**src/rtl/spi_wishbone_burst_bridge.sv**
```systemverilog
// SPI-slave (mode 0) to Wishbone-master bridge with auto-incrementing bursts,
// per-word poll/start/status handshake on MISO and a bus timeout.
module spi_wishbone_burst_bridge #(
  parameter int unsigned ADDR_WIDTH     = 23,
  parameter int unsigned DATA_WIDTH     = 8,
  parameter int unsigned TIMEOUT_CYCLES = 255
) (
  input  logic                  clk_i,
  input  logic                  rst_i,
  input  logic                  spi_sck,
  input  logic                  spi_ss_n,
  input  logic                  spi_mosi,
  output logic                  spi_miso,
  output logic                  cyc_o,
  output logic                  stb_o,
  output logic                  we_o,
  output logic [ADDR_WIDTH-1:0] adr_o,
  output logic [DATA_WIDTH-1:0] dat_o,
  input  logic                  ack_i,
  input  logic                  err_i,
  input  logic                  rty_i,
  input  logic [DATA_WIDTH-1:0] dat_i
);

  localparam int unsigned HDR_BITS = 8 * ((ADDR_WIDTH + 8) / 8);
  localparam int unsigned CNT_MAX  = (HDR_BITS > DATA_WIDTH) ? HDR_BITS : DATA_WIDTH;
  localparam int unsigned CNT_W    = $clog2(CNT_MAX);
  localparam int unsigned TMO_W    = $clog2(TIMEOUT_CYCLES + 2);

  typedef enum logic [2:0] {
    ST_HEADER,
    ST_WDATA,
    ST_RESP,
    ST_STATUS,
    ST_RDATA
  } state_t;

  logic [2:0] sck_q;
  logic [1:0] ss_q;
  logic [1:0] mosi_q;

  state_t                state_q, state_d;
  logic [HDR_BITS-2:0]   hdr_q, hdr_d;
  logic [CNT_W-1:0]      cnt_q, cnt_d;
  logic [TMO_W-1:0]      tmo_q, tmo_d;
  logic                  we_q, we_d;
  logic [ADDR_WIDTH-1:0] adr_q, adr_d;
  logic [DATA_WIDTH-1:0] dat_q, dat_d;
  logic [DATA_WIDTH-1:0] rdata_q, rdata_d;
  logic                  cyc_q, cyc_d;
  logic                  err_q, err_d;
  logic                  done_q, done_d;
  logic                  pend_q, pend_d;
  logic                  miso_q, miso_d;

  logic                  spi_edge;
  logic                  mosi_s;
  logic [HDR_BITS-1:0]   hdr_full;
  logic                  tmo_hit;
  logic                  bus_err;

  assign spi_edge = sck_q[1] & ~sck_q[2];
  assign mosi_s   = mosi_q[1];
  assign hdr_full = {hdr_q, mosi_s};
  assign tmo_hit  = (TIMEOUT_CYCLES != 0) && (tmo_q == TMO_W'(TIMEOUT_CYCLES - 1));
  assign bus_err  = err_i | rty_i | (tmo_hit & ~ack_i);

  // Two-flop synchronisers; sck_q[2] is the previous synchronised sck for edge detect.
  always_ff @(posedge clk_i) begin
    if (rst_i) begin
      sck_q  <= 3'b000;
      ss_q   <= 2'b11;
      mosi_q <= 2'b00;
    end else begin
      sck_q  <= {sck_q[1:0], spi_sck};
      ss_q   <= {ss_q[0], spi_ss_n};
      mosi_q <= {mosi_q[0], spi_mosi};
    end
  end

  always_ff @(posedge clk_i) begin
    if (rst_i || ss_q[1]) begin
      state_q <= ST_HEADER;
      hdr_q   <= '0;
      cnt_q   <= '0;
      tmo_q   <= '0;
      we_q    <= 1'b0;
      adr_q   <= '0;
      dat_q   <= '0;
      rdata_q <= '0;
      cyc_q   <= 1'b0;
      err_q   <= 1'b0;
      done_q  <= 1'b0;
      pend_q  <= 1'b0;
      miso_q  <= 1'b0;
    end else begin
      state_q <= state_d;
      hdr_q   <= hdr_d;
      cnt_q   <= cnt_d;
      tmo_q   <= tmo_d;
      we_q    <= we_d;
      adr_q   <= adr_d;
      dat_q   <= dat_d;
      rdata_q <= rdata_d;
      cyc_q   <= cyc_d;
      err_q   <= err_d;
      done_q  <= done_d;
      pend_q  <= pend_d;
      miso_q  <= miso_d;
    end
  end

  always_comb begin
    state_d = state_q;
    hdr_d   = hdr_q;
    cnt_d   = cnt_q;
    tmo_d   = tmo_q;
    we_d    = we_q;
    adr_d   = adr_q;
    dat_d   = dat_q;
    rdata_d = rdata_q;
    cyc_d   = cyc_q;
    err_d   = err_q;
    done_d  = done_q;
    pend_d  = pend_q;
    miso_d  = miso_q;

    // Bus termination: error inputs win over ack, any handshake wins over timeout.
    if (cyc_q) begin
      tmo_d = tmo_q + 1'b1;
      if (ack_i || err_i || rty_i || tmo_hit) begin
        cyc_d  = 1'b0;
        done_d = 1'b1;
        err_d  = bus_err;
        if (!we_q) rdata_d = bus_err ? '0 : dat_i;
      end
    end

    if (spi_edge) begin
      case (state_q)
        ST_HEADER: begin
          hdr_d = hdr_full[HDR_BITS-2:0];
          cnt_d = cnt_q + 1'b1;
          if (cnt_q == CNT_W'(HDR_BITS - 1)) begin
            cnt_d = '0;
            we_d  = hdr_full[HDR_BITS-1];
            adr_d = hdr_full[ADDR_WIDTH-1:0];
            if (hdr_full[HDR_BITS-1]) begin
              state_d = ST_WDATA;
            end else begin
              cyc_d   = 1'b1;
              tmo_d   = '0;
              done_d  = 1'b0;
              state_d = ST_RESP;
            end
          end
        end
        ST_WDATA: begin
          dat_d = {dat_q[DATA_WIDTH-2:0], mosi_s};
          cnt_d = cnt_q + 1'b1;
          if (cnt_q == CNT_W'(DATA_WIDTH - 1)) begin
            cnt_d   = '0;
            cyc_d   = 1'b1;
            tmo_d   = '0;
            done_d  = 1'b0;
            state_d = ST_RESP;
          end
        end
        ST_RESP: begin
          if (done_q) begin
            miso_d  = 1'b1;
            state_d = ST_STATUS;
          end else begin
            miso_d = 1'b0;
            // A continued read burst launches its bus cycle on the first poll.
            if (pend_q) begin
              pend_d = 1'b0;
              cyc_d  = 1'b1;
              tmo_d  = '0;
              done_d = 1'b0;
            end
          end
        end
        ST_STATUS: begin
          miso_d = err_q;
          cnt_d  = '0;
          if (we_q) begin
            adr_d   = adr_q + 1'b1;
            state_d = ST_WDATA;
          end else begin
            state_d = ST_RDATA;
          end
        end
        ST_RDATA: begin
          miso_d  = rdata_q[DATA_WIDTH-1];
          rdata_d = rdata_q << 1;
          cnt_d   = cnt_q + 1'b1;
          if (cnt_q == CNT_W'(DATA_WIDTH - 1)) begin
            cnt_d   = '0;
            adr_d   = adr_q + 1'b1;
            pend_d  = 1'b1;
            done_d  = 1'b0;
            state_d = ST_RESP;
          end
        end
        default: state_d = ST_HEADER;
      endcase
    end
  end

  assign spi_miso = miso_q;
  assign cyc_o    = cyc_q;
  assign stb_o    = cyc_q;
  assign we_o     = we_q;
  assign adr_o    = adr_q;
  assign dat_o    = dat_q;

endmodule

```
**config.mk**
```make
export PLATFORM = ihp-sg13g2
export DESIGN_NAME = spi_wishbone_burst_bridge
export DESIGN_NICKNAME = d
export VERILOG_FILES = /design/src/rtl/spi_wishbone_burst_bridge.sv
export SDC_FILE = /design/constraint.sdc
export NUM_CORES = 1
export LEC_CHECK = 0
export BUFFER_PORTS_ARGS = -buffer_cell sg13g2_buf_2
export CAP_MARGIN = 15
export CORE_UTILIZATION = 30
export CTS_BUF_LIST = sg13g2_buf_2
export DETAILED_ROUTE_END_ITERATION = 10
export GPL_TIMING_DRIVEN = 0
export PLACE_DENSITY = 0.45
export SYNTH_ARGS = -nofsm -noshare
export SYNTH_HDL_FRONTEND = slang
export SYNTH_SLANG_ARGS = --single-unit
```
**constraint.sdc**
```tcl
create_clock -name clk_i -period 3.6 [get_ports clk_i]
set_input_delay 0.72 -clock clk_i [delete_from_list [all_inputs] [get_ports clk_i]]
set_output_delay 0.72 -clock clk_i [all_outputs]
set_load 0.05 [all_outputs]
```
==> impl_results.md <==
- Final Hold Fails: 0
- Iteration-0 DRC Markers: between 200 and 300
- LEAKAGE: 1260 nW
- Post-DP HPWL: 16700 um
- Drt pass-1 iters: 5
- Critical path launch point type: register
- Hold crit path type: reg -> reg
- Antenna Cells: 0
- Tap cells: 0
- Dpl cells: 786
- Worst-skew pair later-pin latency: 0.37 ns
- Synth unique cells: 35
- Grt ovf: 0
- Failing checks: fanout limit
- Buffers on Ports: 49
- Status: finished with violations
- Max Slew Vio Count: 0
- Crit. path cell count: 11
- Metal2 WL: ~11000 um
- Worst Reg2Reg Path Length in Cells: 11
- Post-Syn Area: between 9000 and 10000 um2
- Die H: 212 um
- R2R setup slack: between 1.5 and 2 ns
- CP arrival: ~2.3 ns
- Clock Pin Slew Worst Setup and Hold Paths: ~0.09 ns
- Detailed-route wire length: ~21000 um
- Die W: 212 um
- Gr usage total: 0.0652
- Synth top area cells: dfrbpq_1 (48%), a21oi_1 (8.1%), nand2_1 (7.6%)
- Final core utilization: 0.357
- Minimum clock period: 2.07 ns
- Final Non-Filler Cells: between 800 and 900
- Initial antenna violation count: 0
- DRT antenna net count: 0
- Final setup vio count: 0
- Max-slew headroom: 0.855
- Hold-fix buffer count after cts: 0
- RR Startpoint: state_q[0]
- Mapped Cells: just over 600
- Metal3 Wirelength: slightly above 10000 um
- Routed wl Metal4: around 590 um
- Post-cts resize count: 0
- Area grow syn2layout: 16.5%
- Worst hold path startpoint: sck_q[0]
- Max-Cap Viols: 0
- Post-synth top area cell: dfrbpq_1
- GPL Wtd Cong: 0.492
- CP required: between 3 and 4 ns
- Crit path kind: reg -> reg
- CP most frequent cell: buf_1
- CTS root buffer: buf_2
- Pin count of the biggest net entering global routing: 17
- Placed Area: 10800 um2
- Core region area: 30600 um2
- Max VDD drop: approximately 0.01 V
- Worst-case clock buffer depth: 2
- Post-synthesis sequential area ratio: 0.481
- Fin worst setup slack: between 1.5 and 2 ns
- Avg Cell Area, Syn: 15.4 um2
- Hold worst-path end: sck_q[1]
- I/O pin cnt: 51
- Most used flip-flop cell after synthesis: dfrbpq_1
- YS warnings: 1
- Fillers: about 2000
- Vias in the first global route: 4951
- Starting Density: 0.306
- Synthesized flop and latch total: slightly above 90
- CTS sink cnt: 92
- Worst-Margin Slew: between 0.3 and 0.4 ns
- CTS H-tree depth: 4
- RSZ-0062 raised after global routing: false
- Setup TNS: 0 ns
- Hold Path Stages: 1
- Total CTS buffers: 17
- Number of remaining DRC errors: 0
- Setup bufs post-CTS: 0
- Vias per cell: roughly 5.9
- Max-fanout violation count: 1
- Crit-path max cell delay: 0.27 ns
- Number of buffers and inverters on the critical path: 6
- CTS tree: done
- Crit path max-delay cell type: buf_1
- First-pass GRT wire length: roughly 33000 um
- Vias: 4770
- Die area: around 45000 um2
- Final instance area: between 10000 and 15000 um2
- Rows: 46
- Worst Skew: between 0.015 and 0.02 ns
- Crit-path max FO: 8
- R2R Path End: adr_o[15]
- Proportion of layout cells with a drive suffix above 1: 0.119
- Max Freq: between 400 and 500 MHz
- Power per Cell Area: around 160 nW/um2
- CP top delay family: buffers and inverters
- Setup WS pre-CTS: between 1 and 1.5 ns
- Drt wl/cell: 26.4 um
- Final nets: around 820
- Post-route total power: ~1.7 mW
- CP endpoint kind: register
- Synth top area share: 0.481
- Crit-path cells: buf_4 -> buf_1 -> nor2_2 -> nand4_1 -> a221oi_1 -> buf_8 -> buf_1 -> buf_8 -> buf_1 -> a21o_1 -> a21oi_1
- Hold_ws: between 0.2 and 0.3 ns
- Period utilisation layout: 0.574
synth_stat cells, types with 10 or more instances:
cell type and n:
nand4_1 10, inv_1 30, nor3_1 17, dfrbpq_1 92, buf_8 11, and2_1 26, nor2_1 20, nand2_1 98
a21oi_1 84, buf_1 29, nor4_1 13, o21ai_1 61, nand3_1 14, a21o_1 18
layout make-up:
cell class | instances | area [um2] | share of cell area
plain buffers | 50 | 613 | 0.0561
clock buffers | 17 | 154 | 0.0141
clock inverters | 4 | 21.8 | 0.00199
inverters | 31 | 171 | 0.0156
multi-input cells | 435 | 4080 | 0.373
flip-flops and latches | 92 | 4510 | 0.412
tie cells | 92 | 668 | 0.0611
repair buffers | 86 | 713 | 0.0653
worst reg2reg max path, delay by kind of cell, from the launching register on:
kind / cells / stage delay [ns]
buf+inv: 6 / 1.01
flops: 1 / 0.21
compound gates: 3 / 0.44
simple gates: 2 / 0.30
per-layer routing:
| metal | share of wire | track usage | vias to the layer above |
|---|---|---|---|
| Metal5 | 0.00056 | 0 | - |
| Metal4 | 0.028 | 0.000986 | 5 |
| Metal3 | 0.48 | 0.111 | 122 |
| Metal2 | 0.49 | 0.152 | 2182 |
| Metal1 | - | - | 2461 |
cells by family (layout without fill, tap and decap cells):
| logic type | Yosys count | after routing | share of synthesized area |
|---|---|---|---|
| DFF | 92 | 92 | 0.481 |
| and+or+nand+nor | 243 | 243 | 0.227 |
| other | 1 | 92 | 0.000774 |
| xor gates and xnor gates | 10 | 10 | 0.0155 |
| AOI/OAI and AO/OA | 179 | 179 | 0.187 |
| buffers and inverters | 81 | 188 | 0.0836 |
| muxes | 3 | 3 | 0.00600 |
state kept, by name, indices dropped and copies added, names as in the netlist:
signal and cells:
adr_o 23, hdr_q 23, tmo_q 9, dat_o 8, rdata_q 8, cnt_q 5, sck_q 3, state_q 3
mosi_q 2, ss_q 2, cyc_o 1, done_q 1, err_q 1, pend_q 1, spi_miso 1, we_o 1
cells in the final DEF, fill, tap and decap left out, types with 6 or more instances in the layout:
cell / Yosys / final
or2_1: 9 / 9
a21oi_1: 84 / 84
xnor2_1: 7 / 7
dfrbpq_1: 92 / 92
nand2b_1: 8 / 8
buf_8: 11 / 11
nor4_1: 13 / 13
nand4_1: 10 / 10
a21o_1: 18 / 18
buf_1: 29 / 66
a22oi_1: 7 / 7
and2_1: 26 / 26
nor2b_1: 9 / 9
nor2_1: 20 / 20
nor3_1: 17 / 17
inv_1: 30 / 34
o21ai_1: 61 / 61
or4_1: 6 / 6
tiehi: 1 / 92
a221oi_1: 9 / 9
nand2_1: 98 / 98
nand3_1: 14 / 14
buf_2: 6 / 72
where the power goes:
group | internal (mW) | switching [mW]
Combinational | 0.0120 | 0.0298
Clock | 0.0960 | 0.234
Sequential | 1.37 | 0.000825
Total | 1.47 | 0.264
how the worst max path moves through the flow:
stage            endpoint  slack [ns]  startpoint
6_report        adr_o[15]        1.53  state_q[0]
5_1_grt          adr_o[8]        1.36  state_q[0]
4_1_cts          adr_o[8]        1.55  state_q[0]
3_5_place_dp    hdr_q[22]        1.38       rst_i
3_3_place_gp        cyc_o        1.78       rst_i
2_1_floorplan  rdata_q[0]        2.10       err_i
(Power assumes the default switching activity.)
